$ cat src/rtl/motion_sched_pkg.sv
// Shared constants, FSM state encodings and helpers for the motion AI scheduler.
package motion_sched_pkg;

  localparam int WINDOW_DEF  = 100;
  localparam int TIMEOUT_DEF = 4096;
  localparam int ARM_MAX     = 4;
  localparam int HYST_N      = 3;

  typedef logic [2:0] sched_state_t;

  localparam sched_state_t ST_IDLE    = 3'd0;
  localparam sched_state_t ST_START   = 3'd1;
  localparam sched_state_t ST_ARM     = 3'd2;
  localparam sched_state_t ST_RUN     = 3'd3;
  localparam sched_state_t ST_CAPTURE = 3'd4;
  localparam sched_state_t ST_WAIT    = 3'd5;
  localparam sched_state_t ST_RECOVER = 3'd6;

  // Saturating increment for the 2-bit alert streak counter.
  function automatic logic [1:0] streak_inc(input logic [1:0] s);
    return (s == 2'd3) ? s : s + 2'd1;
  endfunction

endpackage

$ cat src/rtl/motion_sample_gate.sv
// Decimates the raw accelerometer stream and forwards at most WINDOW samples
// per analysis window through a single register stage.
module motion_sample_gate
  import motion_sched_pkg::*;
#(
  parameter int WINDOW = WINDOW_DEF
) (
  input  logic             clk,
  input  logic             rst,
  input  logic             enable_i,
  input  logic             clear_i,
  input  logic [7:0]       decim_i,
  input  logic [2:0][15:0] sens_i,
  input  logic             sens_valid_i,
  output logic [2:0][15:0] accel_o,
  output logic             accel_valid_o
);

  localparam int FW = $clog2(WINDOW + 1);

  logic [7:0]    dec_q, dec_d;
  logic [FW-1:0] fwd_q, fwd_d;
  logic          take_d;
  logic          valid_q;

  always_comb begin
    dec_d  = dec_q;
    fwd_d  = fwd_q;
    take_d = 1'b0;
    if (clear_i) begin
      dec_d = 8'd0;
      fwd_d = '0;
    end else if (enable_i && sens_valid_i) begin
      dec_d = (dec_q >= decim_i) ? 8'd0 : dec_q + 8'd1;
      // Decimation phase keeps running after the window is full; excess samples drop.
      if (dec_q == 8'd0 && fwd_q < FW'(WINDOW)) begin
        take_d = 1'b1;
        fwd_d  = fwd_q + FW'(1);
      end
    end
  end

  always_ff @(posedge clk) begin
    if (rst) begin
      dec_q   <= 8'd0;
      fwd_q   <= '0;
      valid_q <= 1'b0;
    end else begin
      dec_q   <= dec_d;
      fwd_q   <= fwd_d;
      valid_q <= take_d;
    end
  end

  for (genvar gi = 0; gi < 3; gi++) begin : g_axis
    logic [15:0] axis_q;
    always_ff @(posedge clk) begin
      if (rst) begin
        axis_q <= 16'd0;
      end else if (take_d) begin
        axis_q <= sens_i[gi];
      end
    end
    assign accel_o[gi] = axis_q;
  end

  assign accel_valid_o = valid_q;

endmodule

$ cat src/rtl/motion_ai_scheduler.sv
// Window sequencer for motion_ai_core: start, feed, capture, alert, hang recovery.
// Optional MOTION_SCHED_HYST_EN adds 3-window hysteresis on the alert output.
module motion_ai_scheduler
  import motion_sched_pkg::*;
#(
  parameter int WINDOW       = WINDOW_DEF,
  parameter int PERIOD_W     = 24,
  parameter int TIMEOUT      = TIMEOUT_DEF,
  parameter int CORE_RST_CYC = 2
) (
  input  logic                clk,
  input  logic                rst,
  input  logic                cfg_enable,
  input  logic [PERIOD_W-1:0] cfg_period,
  input  logic [7:0]          cfg_decim,
  input  logic [7:0]          cfg_thresh,
  input  logic [15:0]         sens_x,
  input  logic [15:0]         sens_y,
  input  logic [15:0]         sens_z,
  input  logic                sens_valid,
  output logic [15:0]         core_accel_x,
  output logic [15:0]         core_accel_y,
  output logic [15:0]         core_accel_z,
  output logic                core_accel_valid,
  output logic                core_start,
  output logic                core_rst_n,
  input  logic                core_busy,
  input  logic [31:0]         core_pattern,
  input  logic [7:0]          core_score,
  output logic [31:0]         res_pattern,
  output logic [7:0]          res_score,
  output logic                res_valid,
  output logic                alert,
  output logic                timeout_err,
  output logic [15:0]         win_count
);

  localparam int TW = $clog2(TIMEOUT + 1);

  sched_state_t        state_q, state_d;
  logic                busy_q;
  logic [7:0]          decim_q, decim_d;
  logic [7:0]          thresh_q, thresh_d;
  logic [PERIOD_W-1:0] period_q, period_d;
  logic [TW-1:0]       tmo_q, tmo_d;
  logic [7:0]          aux_q, aux_d;
  logic [31:0]         res_pattern_q;
  logic [7:0]          res_score_q;
  logic                res_valid_q;
  logic                alert_q, alert_d;
  logic                tmo_err_q;
  logic [15:0]         win_cnt_q;
  logic                score_hi;
  logic [2:0][15:0]    accel;

  always_comb begin
    state_d  = state_q;
    aux_d    = aux_q + 8'd1;
    tmo_d    = tmo_q;
    decim_d  = decim_q;
    thresh_d = thresh_q;
    // Period counter runs from START regardless of window progress.
    period_d = (period_q != '0) ? period_q - PERIOD_W'(1) : period_q;
    case (state_q)
      ST_IDLE: if (cfg_enable) state_d = ST_START;
      ST_START: begin
        decim_d  = cfg_decim;
        thresh_d = cfg_thresh;
        period_d = (cfg_period == '0) ? '0 : cfg_period - PERIOD_W'(1);
        tmo_d    = TW'(TIMEOUT);
        state_d  = ST_ARM;
      end
      ST_ARM: begin
        tmo_d = tmo_q - TW'(1);
        if (busy_q) state_d = ST_RUN;
        else if (tmo_q == TW'(1) || aux_q == 8'(ARM_MAX - 1)) state_d = ST_RECOVER;
      end
      ST_RUN: begin
        tmo_d = tmo_q - TW'(1);
        // busy_q was high on entry, so a low value here is the registered fall.
        if (!busy_q) state_d = ST_CAPTURE;
        else if (tmo_q == TW'(1)) state_d = ST_RECOVER;
      end
      ST_CAPTURE: state_d = ST_WAIT;
      ST_WAIT: begin
        if (!cfg_enable) state_d = ST_IDLE;
        else if (period_q <= PERIOD_W'(1)) state_d = ST_START;
      end
      ST_RECOVER: if (aux_q == 8'(CORE_RST_CYC - 1)) state_d = ST_WAIT;
      default: state_d = ST_IDLE;
    endcase
    if (state_d != state_q) aux_d = 8'd0;
  end

  assign score_hi = (core_score >= thresh_q);

`ifdef MOTION_SCHED_HYST_EN
  logic [1:0] streak_q, streak_d;
  logic       dir_q, dir_d;

  always_comb begin
    alert_d  = alert_q;
    streak_d = streak_q;
    dir_d    = dir_q;
    if (state_q == ST_CAPTURE) begin
      if (score_hi == dir_q) begin
        streak_d = streak_inc(streak_q);
      end else begin
        dir_d    = score_hi;
        streak_d = 2'd1;
      end
      if (streak_d >= 2'(HYST_N)) alert_d = score_hi;
    end
  end

  always_ff @(posedge clk) begin
    if (rst) begin
      streak_q <= 2'd0;
      dir_q    <= 1'b0;
    end else begin
      streak_q <= streak_d;
      dir_q    <= dir_d;
    end
  end
`else
  always_comb begin
    alert_d = alert_q;
    if (state_q == ST_CAPTURE) alert_d = score_hi;
  end
`endif

  always_ff @(posedge clk) begin
    if (rst) begin
      state_q       <= ST_IDLE;
      busy_q        <= 1'b0;
      decim_q       <= 8'd0;
      thresh_q      <= 8'd0;
      period_q      <= '0;
      tmo_q         <= '0;
      aux_q         <= 8'd0;
      res_pattern_q <= 32'd0;
      res_score_q   <= 8'd0;
      res_valid_q   <= 1'b0;
      alert_q       <= 1'b0;
      tmo_err_q     <= 1'b0;
      win_cnt_q     <= 16'd0;
    end else begin
      state_q     <= state_d;
      busy_q      <= core_busy;
      decim_q     <= decim_d;
      thresh_q    <= thresh_d;
      period_q    <= period_d;
      tmo_q       <= tmo_d;
      aux_q       <= aux_d;
      alert_q     <= alert_d;
      res_valid_q <= (state_q == ST_CAPTURE);
      if (state_q == ST_CAPTURE) begin
        res_pattern_q <= core_pattern;
        res_score_q   <= core_score;
        win_cnt_q     <= win_cnt_q + 16'd1;
      end
      if (state_d == ST_RECOVER) tmo_err_q <= 1'b1;
    end
  end

  motion_sample_gate #(
    .WINDOW(WINDOW)
  ) u_gate (
    .clk          (clk),
    .rst          (rst),
    .enable_i     (state_q == ST_RUN),
    .clear_i      (state_q == ST_START),
    .decim_i      (decim_q),
    .sens_i       ({sens_z, sens_y, sens_x}),
    .sens_valid_i (sens_valid),
    .accel_o      (accel),
    .accel_valid_o(core_accel_valid)
  );

  assign core_accel_x = accel[0];
  assign core_accel_y = accel[1];
  assign core_accel_z = accel[2];
  assign core_start   = (state_q == ST_START);
  assign core_rst_n   = (state_q != ST_RECOVER);
  assign res_pattern  = res_pattern_q;
  assign res_score    = res_score_q;
  assign res_valid    = res_valid_q;
  assign alert        = alert_q;
  assign timeout_err  = tmo_err_q;
  assign win_count    = win_cnt_q;

endmodule

$ cat config.mk
export PLATFORM = ihp-sg13g2
export DESIGN_NAME = motion_ai_scheduler
export DESIGN_NICKNAME = d
export VERILOG_FILES = /design/src/rtl/motion_sched_pkg.sv /design/src/rtl/motion_sample_gate.sv /design/src/rtl/motion_ai_scheduler.sv
export SDC_FILE = /design/constraint.sdc
export NUM_CORES = 1
export LEC_CHECK = 0
export BUFFER_PORTS_ARGS = -buffer_cell sg13g2_buf_4
export CAP_MARGIN = 5
export CELL_PAD_IN_SITES_DETAIL_PLACEMENT = 0
export CELL_PAD_IN_SITES_GLOBAL_PLACEMENT = 1
export CORE_MARGIN = 25
export CORE_UTILIZATION = 40
export CTS_CLUSTER_DIAMETER = 120
export DETAILED_ROUTE_END_ITERATION = 12
export PLACE_DENSITY = 0.8
export SLEW_MARGIN = 20
export SYNTH_ARGS = -nofsm -noshare
export SYNTH_HDL_FRONTEND = slang
export SYNTH_SLANG_ARGS = --single-unit
$ cat constraint.sdc
create_clock -name clk -period 4.11 [get_ports clk]
set_clock_uncertainty 0.15 [all_clocks]
set_input_delay 0.6165 -clock clk [delete_from_list [all_inputs] [get_ports clk]]
set_output_delay 0.6165 -clock clk [all_outputs]
set_load 0.01 [all_outputs]
==> results.json, run 1 <==
{
  "power.leakage_uw": 1.30,
  "grt_use_total_pct": 7.47,
  "wl_metal3_um": 17300,
  "setup_viol": 0,
  "drive_gt1_share_pct": 20.3,
  "regToRegSetupSlack_ps": 2180,
  "die_w_um": 258,
  "clockBufferDepth": 3,
  "fmax_ghz": 0.510,
  "clk_pin_slew_worst_paths_ps": 30,
  "synth_top_area_share_pct": 53.4,
  "first_iter_violations": 261,
  "grt_max_degree": 17,
  "drv_fanout": 1,
  "ys_seq_area_share_pct": 53.4,
  "yosysTopAreaCell": "dfrbpq_1",
  "die_area_mm2": 0.0664,
  "grt_pass1_vias": 8423,
  "initial_utilization_pct": 40.9,
  "cts-resized-gates": 0,
  "cts_setup_buffers": 0,
  "slew_violations": 0,
  "placed_cell_area_mm2": 0.0220,
  "fin_tns_setup_ps": 0,
  "hold_start": "u_gate.g_axis[0].axis_q[8]$_SDFFE_PP0P_",
  "p_per_area_mw_per_mm2": 216,
  "io_buffers": 242,
  "viasPerCell": 5.23,
  "path_buf_inv": 2,
  "path_cells": "nand2b_1 > or2_1 > inv_1 > buf_4",
  "root_buffer": "buf_8",
  "cts_tree": "done",
  "die_y_um": 258,
  "hold_path_class": "reg2reg",
  "synthesis.instances": 1062,
  "postLayoutCellArea_mm2": 0.0235,
  "synth_area_leaders": "dfrbpq_1, nand2_1, a21oi_1, nor2_1, xor2_1",
  "crit_arrival_ps": 1200,
  "totalWireLength_um": 37800,
  "end_kind": "output pin",
  "clock_latency_ps": 370,
  "wl_metal2_um": 20300,
  "outcome": "finished with violations",
  "worstSetupStartpointType": "flip-flop",
  "maxCapViolCount": 0,
  "wl_per_cell_um": 24.5,
  "final_cell_mix": "buf_4, nand2_1, dfrbpq_1, tiehi, a21oi_1",
  "hold_depth": 2,
  "finalHoldViolations": 0,
  "rsz0062_at_grt": "no",
  "crit_family": "buffers and inverters",
  "reg2reg_depth": 8,
  "grt_pass1_wl_um": 57500,
  "violations": "fanout limit",
  "layout_commonest_cell": "buf_4",
  "pre_cts_ws_ps": 1790,
  "worstSetupPathType": "reg2out",
  "slowest_stage": "dfrbpq_1",
  "synth-warning-count": 1,
  "synthesis.area_mm2": 0.0173,
  "drtPass1Iterations": 5,
  "synth-seq-cells": 188,
  "yosysUniqueCellTypes": 35,
  "cts_buffers": 49,
  "worst_slack_ps": 2150,
  "rows": 54,
  "core-area_mm2": 0.0422,
  "hold_end": "u_gate.g_axis[0].axis_q[8]$_SDFFE_PP0P_",
  "layout_min_cycle_time_ps": 1960,
  "rr_startpoint": "period_q[12]$_SDFFE_PP0P_",
  "ir_worst_vdd_v": 0.00494,
  "crit_path_max_fanout": 8,
  "maxSlewHeadroom_pct": 83.5,
  "ios": 243,
  "r2r_end": "period_q[8]$_SDFFE_PP0P_",
  "fin_nets": 1671,
  "wl_metal4_um": 147,
  "avgSynthCellArea_um2": 16.3,
  "syn2layout_area_growth_pct": 36.3,
  "vias": 8061,
  "tap_cells": 0,
  "cts_htree_levels": 5,
  "final_antenna_net_count": 0,
  "n_antenna_cell": 0,
  "ctsHoldBuffers": 0,
  "crit_required_ps": 3340,
  "antenna_found_initial": 0,
  "gr-total-overflow": 0,
  "whs_ps": 141,
  "cts.sinks": 188,
  "worstMarginPinSlew_ps": 413,
  "slowest_delay_ps": 270,
  "drcViolationCount": 0,
  "hpwlAfterDp_um": 31000,
  "fillers": 2411,
  "place_congestion": 0.596,
  "post-route-period-util_pct": 47.8
}
[cell usage after synthesis]
cell / n
nand2_1: 232
dfrbpq_1: 188
a21oi_1: 119
nor2_1: 83
buf_1: 54
o21ai_1: 36
xor2_1: 36
inv_1: 29
a22oi_1: 27
nand2b_1: 27
nand3_1: 27
nor4_1: 27
xnor2_1: 27
nor3_1: 25
buf_2: 18
nor2b_1: 17
nand4_1: 11
nor4_2: 9
a21o_1: 8
mux2_1: 8
and2_1: 7
and3_1: 7
a221oi_1: 5
nand3b_1: 5
nor3_2: 5
or2_1: 5
buf_8: 4
nor2_2: 3
or3_1: 3
a21oi_2: 2
and4_1: 2
nand2_2: 2
or4_1: 2
buf_4: 1
tiehi: 1
[worst min-delay path: cells and delay by family (launching register included)]
| kind | cells | cell delay (ps) |
|---|---|---|
| and+or+nand+nor | 1 | 30 |
| DFF | 1 | 170 |
| AOI/OAI and AO/OA | 1 | 50 |
[worst max path at each step]
stage / startpoint / end / cells past startpoint
5_1_grt: state_q[1]$_SDFF_PP0_ / res_pattern[22]$_SDFFE_PP0P_ / 9
3_3_place_gp: cfg_period[4] / period_q[1]$_SDFFE_PP0P_ / 9
2_1_floorplan: cfg_period[0] / period_q[19]$_SDFFE_PP0P_ / 8
6_report: state_q[0]$_SDFF_PP0_ / core_start / 4
3_5_place_dp: cfg_period[4] / period_q[2]$_SDFFE_PP0P_ / 9
4_1_cts: state_q[0]$_SDFF_PP0_ / core_start / 4
[cells by family after synthesis]
| family | synth area share, % |
|---|---|
| XOR/XNOR | 5.30 |
| AO/OA/AOI/OAI | 11.0 |
| flip-flops | 53.4 |
| AND/OR/NAND/NOR | 24.7 |
| other | 0.0420 |
| buffers and inverters | 4.76 |
| multiplexers | 0.841 |
[stage by stage]
step | util (%) | instances | power, uW
4_1_cts | 55.7 | 1540 | 5120
2_1_floorplan | - | 1249 | 3190
3_3_place_gp | 52.1 | 1487 | 3380
5_1_grt | 55.7 | 1540 | 5290
3_5_place_dp | 52.1 | 1487 | 3390
6_report | 55.7 | 1540 | 5090
[where the power goes]
part | internal [uW] | total, uW | switching (uW)
clock network | 1160 | 1720 | 561
registers | 2660 | 2740 | 84.3
logic | 295 | 626 | 330
total | 4110 | 5090 | 975
[state kept, by name, indices dropped and copies added (netlist names)]
| name | flops |
|---|---|
| tmo_q | 13 |
| period_q | 24 |
| timeout_err | 1 |
| thresh_q | 8 |
| res_pattern | 32 |
| res_valid | 1 |
| busy_q | 1 |
| win_count | 16 |
| state_q | 3 |
| u_gate.accel_valid_o | 1 |
| alert | 1 |
| u_gate.g_axis.axis_q | 48 |
| aux_q | 8 |
| res_score | 8 |
| u_gate.dec_q | 8 |
| decim_q | 8 |
| u_gate.fwd_q | 7 |
[cell type report]
cell class	count	area (um^2)	share of cell area, %
flip-flops and latches	188	9210	39.2
tie cells	188	1360	5.80
clock buffers	49	1500	6.39
inverters	29	158	0.671
repair buffers	315	4040	17.2
clock inverters	4	21.8	0.0926
multi-input cells	767	7220	30.7
[metal layers]
metal   GRT usage (%)  up-vias  share of wire, %
Metal1              -     4485                 -
Metal2           18.0     3517                54
Metal3           12.4       59                46
Metal4              0        0              0.39
Metal5              0        -                 0
No activity file was read; power rests on OpenSTA's default activity.
==> inputs of run 2 (changes only) <==
- clock period: 4.11 -> 2 ns (I/O delays scaled with it)
==> run 2 against run 1 <==
The run still ends with fanout limit unresolved. Sequential share of layout area is 2.8 points lower. Hold slack worse by 100 ps. Core utilization is 4.3 points higher. Final area is 7.8% higher. Clock power is 110% higher.
==> results.json, run 2 (synthesized netlist as in run 1, its figures left out) <==
{
  "n_antenna_cell": 0,
  "syn2layout_area_growth_pct": 46.9,
  "layout_commonest_cell": "buf_4",
  "fmax_ghz": 0.561,
  "place_congestion": 0.590,
  "die_y_um": 258,
  "post-route-period-util_pct": 89.1,
  "wl_metal3_um": 17800,
  "fin_util_pct": 60.0,
  "crit_arrival_ps": 1330,
  "first_iter_violations": 433,
  "grt_pass1_wl_um": 62600,
  "crit_required_ps": 1550,
  "totalWireLength_um": 40800,
  "gr-total-overflow": 0,
  "end_kind": "output pin",
  "core-area_mm2": 0.0422,
  "metal3_usage_pct": 12.6,
  "busiest_layer": "Metal2",
  "grt_pass1_vias": 9097,
  "worst_slack_ps": 218,
  "wl_per_cell_um": 24.6,
  "cts_buffers": 49,
  "pre_cts_ws_ps": 290,
  "p_per_area_mw_per_mm2": 419,
  "rsz0062_at_grt": "no",
  "register_area_mm2": 0.00921,
  "finalHoldViolations": 0,
  "setup_viol": 0,
  "outcome": "finished with violations",
  "regMostFlops": "u_gate.g_axis.axis_q",
  "wl_metal2_um": 22000,
  "finalPower_uw": 10600,
  "io_buffers": 242,
  "cts_setup_buffers": 0,
  "drcViolationCount": 0,
  "whs_ps": 41.9,
  "grt_use_total_pct": 8.13,
  "violations": "fanout limit",
  "largest_reg_flops": 48,
  "final_antenna_net_count": 0,
  "worstMarginPinSlew_ps": 394,
  "ios": 243,
  "root_buffer": "buf_8",
  "wl_metal4_um": 925,
  "worstSetupPathType": "reg2out",
  "cts.sinks": 188,
  "power.leakage_uw": 1.24,
  "tap_cells": 0,
  "fin_tns_setup_ps": 0,
  "rows": 54,
  "final_cell_mix": "buf_4, nand2_1, dfrbpq_1, tiehi, a21oi_1",
  "clockBufferDepth": 3,
  "cts_htree_levels": 5,
  "drive_gt1_share_pct": 19.1,
  "maxSlewHeadroom_pct": 84.3,
  "hpwlAfterDp_um": 31300,
  "fin_nets": 1788,
  "die_area_mm2": 0.0664,
  "multiInputGateArea_mm2": 0.00722,
  "viasPerCell": 5.25,
  "initial_utilization_pct": 40.9,
  "vias": 8696,
  "clk_pin_slew_worst_paths_ps": 30,
  "maxCapViolCount": 0,
  "use_metal4_pct": 0.105,
  "antenna_found_initial": 0,
  "slew_violations": 0,
  "layout_min_cycle_time_ps": 1780,
  "hold_path_class": "in2reg",
  "ir_worst_vdd_v": 0.0135,
  "fillers": 2195,
  "crit_path_max_fanout": 8,
  "worstSetupStartpointType": "flip-flop",
  "metal2_usage_pct": 20.7,
  "die_w_um": 258,
  "clock_latency_ps": 370,
  "cts_tree": "done",
  "grt_max_degree": 17,
  "drv_fanout": 1,
  "drtPass1Iterations": 5
}
-- run 2: changes by cell type in the layout (fill, tap and decap cells not counted), sizes merged --
cell / change
buf: +10
dlygate4sd3: +107
-- run 2: power breakdown --
group	switching [uW]	total, uW	internal (uW)
combinational	722	1460	733
sequential	166	5630	5460
clock	1170	3550	2380
-- run 2: area by class of cell --
type | count | share of cell area, %
repair buffers | 432 | 23.2
multi-input cells | 767 | 28.5
clock inverters | 4 | 0.0859
flip-flops and latches | 188 | 36.3
inverters | 29 | 0.630
clock buffers | 49 | 5.93
tie cells | 188 | 5.38
-- run 2: what timing repair did --
| item | 4_1_cts | 5_1_grt |
|---|---|---|
| endpoints found under the hold margin | 107 | 0 |
| hold buffers | 107 | 0 |
| gates resized for setup | 0 | 1 |
| setup endpoints to repair | 0 | 1 |
-- run 2: metrics by stage --
stage	std cells	cell area, um^2
finish	1657	25400
global route	1657	25400
CTS	1657	25400
detailed placement	1497	22100
global placement	1497	22100
floorplan	1249	18600
-- run 2: critical path, stage by stage (launching register included) --
cell,delay (ps)
dfrbpq_1,260
nand2b_1,100
or2_1,190
inv_2,120
buf_1,170
buf_4,130
-- run 2: final timing paths --
kind,slack (ps),depth (start not counted),endpoint,start
max reg2reg,330,6,u_gate.g_axis[2].axis_q[4]$_SDFFE_PP0P_,u_gate.dec_q[2]$_SDFFE_PP0P_
min reg2reg,140,2,u_gate.g_axis[0].axis_q[15]$_SDFFE_PP0P_,u_gate.g_axis[0].axis_q[15]$_SDFFE_PP0P_
max,220,5,core_start,state_q[0]$_SDFF_PP0_
min,40,4,period_q[11]$_SDFFE_PP0P_,cfg_period[11]
-- run 2: per-layer routing --
layer   part of all wire [%]  up-vias
Metal2                    54     3862
Metal1                     -     4705
Metal5                 0.071        -
Metal4                   2.3        3
Metal3                    44      126
==> inputs of run 3 (changes only) <==
- BUFFER_PORTS_ARGS: -buffer_cell sg13g2_buf_4 -> default
- DONT_BUFFER_PORTS: default -> 1
- PLACE_DENSITY: 0.8 -> 0.72
==> run 3 against run 2 <==
The flow still finishes with violations (fanout limit). Total power is 1.3% lower. Core utilization is 7.0 points lower. Via count is 7.0% lower. Setup slack worse by 88 ps. Sequential share of layout area is 4.8 points higher. Wire length is 2.1% lower. Sequential power hardly changed. Critical path depth is 3 higher. Critical endpoint is now thresh_q[4]$_SDFFE_PP0P_. Highest routed layer is now Metal4.
==> results.json, run 3 (synthesized netlist as in run 1, its figures left out) <==
{
  "outcome": "finished with violations",
  "violations": "fanout limit",
  "vias": 8085,
  "die_w_um": 258,
  "grt_use_total_pct": 7.67,
  "placed_cell_area_mm2": 0.0184,
  "root_buffer": "buf_8",
  "crit_required_ps": 2110,
  "fillers": 2364,
  "cts_htree_levels": 5,
  "end_kind": "flip-flop",
  "maxCapViolCount": 0,
  "maxSlewHeadroom_pct": 83.2,
  "n_antenna_cell": 0,
  "drive_gt1_share_pct": 5.78,
  "die_y_um": 258,
  "grt_pass1_wl_um": 58400,
  "tap_cells": 0,
  "place_congestion": 0.572,
  "drv_fanout": 1,
  "fin_tns_setup_ps": 0,
  "drcViolationCount": 0,
  "viasPerCell": 5.56,
  "crit_path_max_fanout": 8,
  "antenna_found_initial": 0,
  "core-area_mm2": 0.0422,
  "initial_utilization_pct": 40.9,
  "cts_buffers": 49,
  "layout_min_cycle_time_ps": 1870,
  "fin_nets": 1584,
  "hold_path_class": "in2reg",
  "worstSetupStartpointType": "flip-flop",
  "path_cells": "buf_2 > or2_1 > inv_2 > buf_2 > buf_2 > nand2_1 > a21oi_1 > dlygate4sd3_1",
  "regMostFlops": "u_gate.g_axis.axis_q",
  "io_buffers": 0,
  "drtPass1Iterations": 5,
  "critPathLaunch": "state_q[1]$_SDFF_PP0_",
  "clk_pin_slew_worst_paths_ps": 30,
  "syn2layout_area_growth_pct": 29.9,
  "post-route-period-util_pct": 93.5,
  "rr_startpoint": "state_q[1]$_SDFF_PP0_",
  "final_cell_mix": "nand2_1, dfrbpq_1, tiehi",
  "crit_arrival_ps": 1980,
  "postLayoutCellArea_mm2": 0.0224,
  "wl_per_cell_um": 27.5,
  "die_area_mm2": 0.0664,
  "fmax_ghz": 0.535,
  "cts.sinks": 188,
  "largest_reg_flops": 48,
  "rows": 54,
  "grt_pass1_vias": 8139,
  "worstSetupPathType": "reg2reg",
  "layout_commonest_cell": "nand2_1",
  "first_iter_violations": 391,
  "worstMarginPinSlew_ps": 422,
  "rsz0062_at_grt": "no",
  "power.leakage_uw": 1.36,
  "grt_max_degree": 70,
  "setup_viol": 0,
  "totalWireLength_um": 39900,
  "ir_worst_vdd_v": 0.0100,
  "final_antenna_net_count": 0,
  "hpwlAfterDp_um": 27700,
  "p_per_area_mw_per_mm2": 468,
  "slowest_delay_ps": 380,
  "finalHoldViolations": 0,
  "slowest_stage": "dlygate4sd3_1",
  "hold_start": "cfg_period[20]",
  "cts_tree": "done",
  "gr-total-overflow": 0,
  "ios": 243,
  "path_common_cell": "buf_2",
  "clock_latency_ps": 370,
  "slew_violations": 0,
  "clockBufferDepth": 3
}
==> run 3: area by class of cell <==
type	count	area (um^2)	area share (%)
clock buffers	49	1500	6.71
clock inverters	4	21.8	0.0971
inverters	29	160	0.712
multi-input cells	767	7240	32.3
flip-flops and latches	188	9210	41.1
tie cells	188	1360	6.09
repair buffers	228	2920	13.0
==> run 3: worst paths after layout <==
check                                                    end  slack [ps]  depth (start not counted)
worst max register to register      thresh_q[4]$_SDFFE_PP0P_         130                          8
worst min-delay path               period_q[20]$_SDFFE_PP0P_          20                          3
worst max-delay path                thresh_q[4]$_SDFFE_PP0P_         130                          8
worst min register to register  u_gate.fwd_q[6]$_SDFFE_PP0P_         130                          2
==> run 3: critical path: cells and delay by family (launching register included) <==
kind | cells | cell delay (ps)
buffers and inverters | 5 | 970
flip-flops | 1 | 240
AND/OR/NAND/NOR | 2 | 320
AO/OA/AOI/OAI | 1 | 80
==> run 3: layer usage <==
layer | track usage, % | share of wire (%) | routed length, um
Metal2 | 19.2 | 53 | 21300
Metal4 | 0 | 2.1 | 823
Metal3 | 12.2 | 44 | 17700
Metal5 | 0 | 0 | 0
==> run 3: what timing repair did <==
item                                   CTS  global route
setup buffers                            0             0
gates resized for setup                  0             7
endpoints found under the hold margin  136             2
setup endpoints to repair                0             5
hold buffers                           137             1
==> run 3: through the flow <==
stage               hold WS, ps  utilization (%)  total power, uW  instances  setup WS, ps
floorplan                   113                -             6550       1249           476
global placement            131             43.7             6730       1238           307
detailed placement          129             43.7             6740       1238           249
CTS                       0.183             52.6            10600       1428          30.2
global route               12.1             53.1            10900       1453          4.79
finish                     21.9             53.1            10500       1453           130
==> run 3: power by group <==
group / internal [uW] / total, uW / switching, uW
combinational: 619 / 1280 / 664
clock: 2380 / 3570 / 1190
sequential: 5460 / 5640 / 180
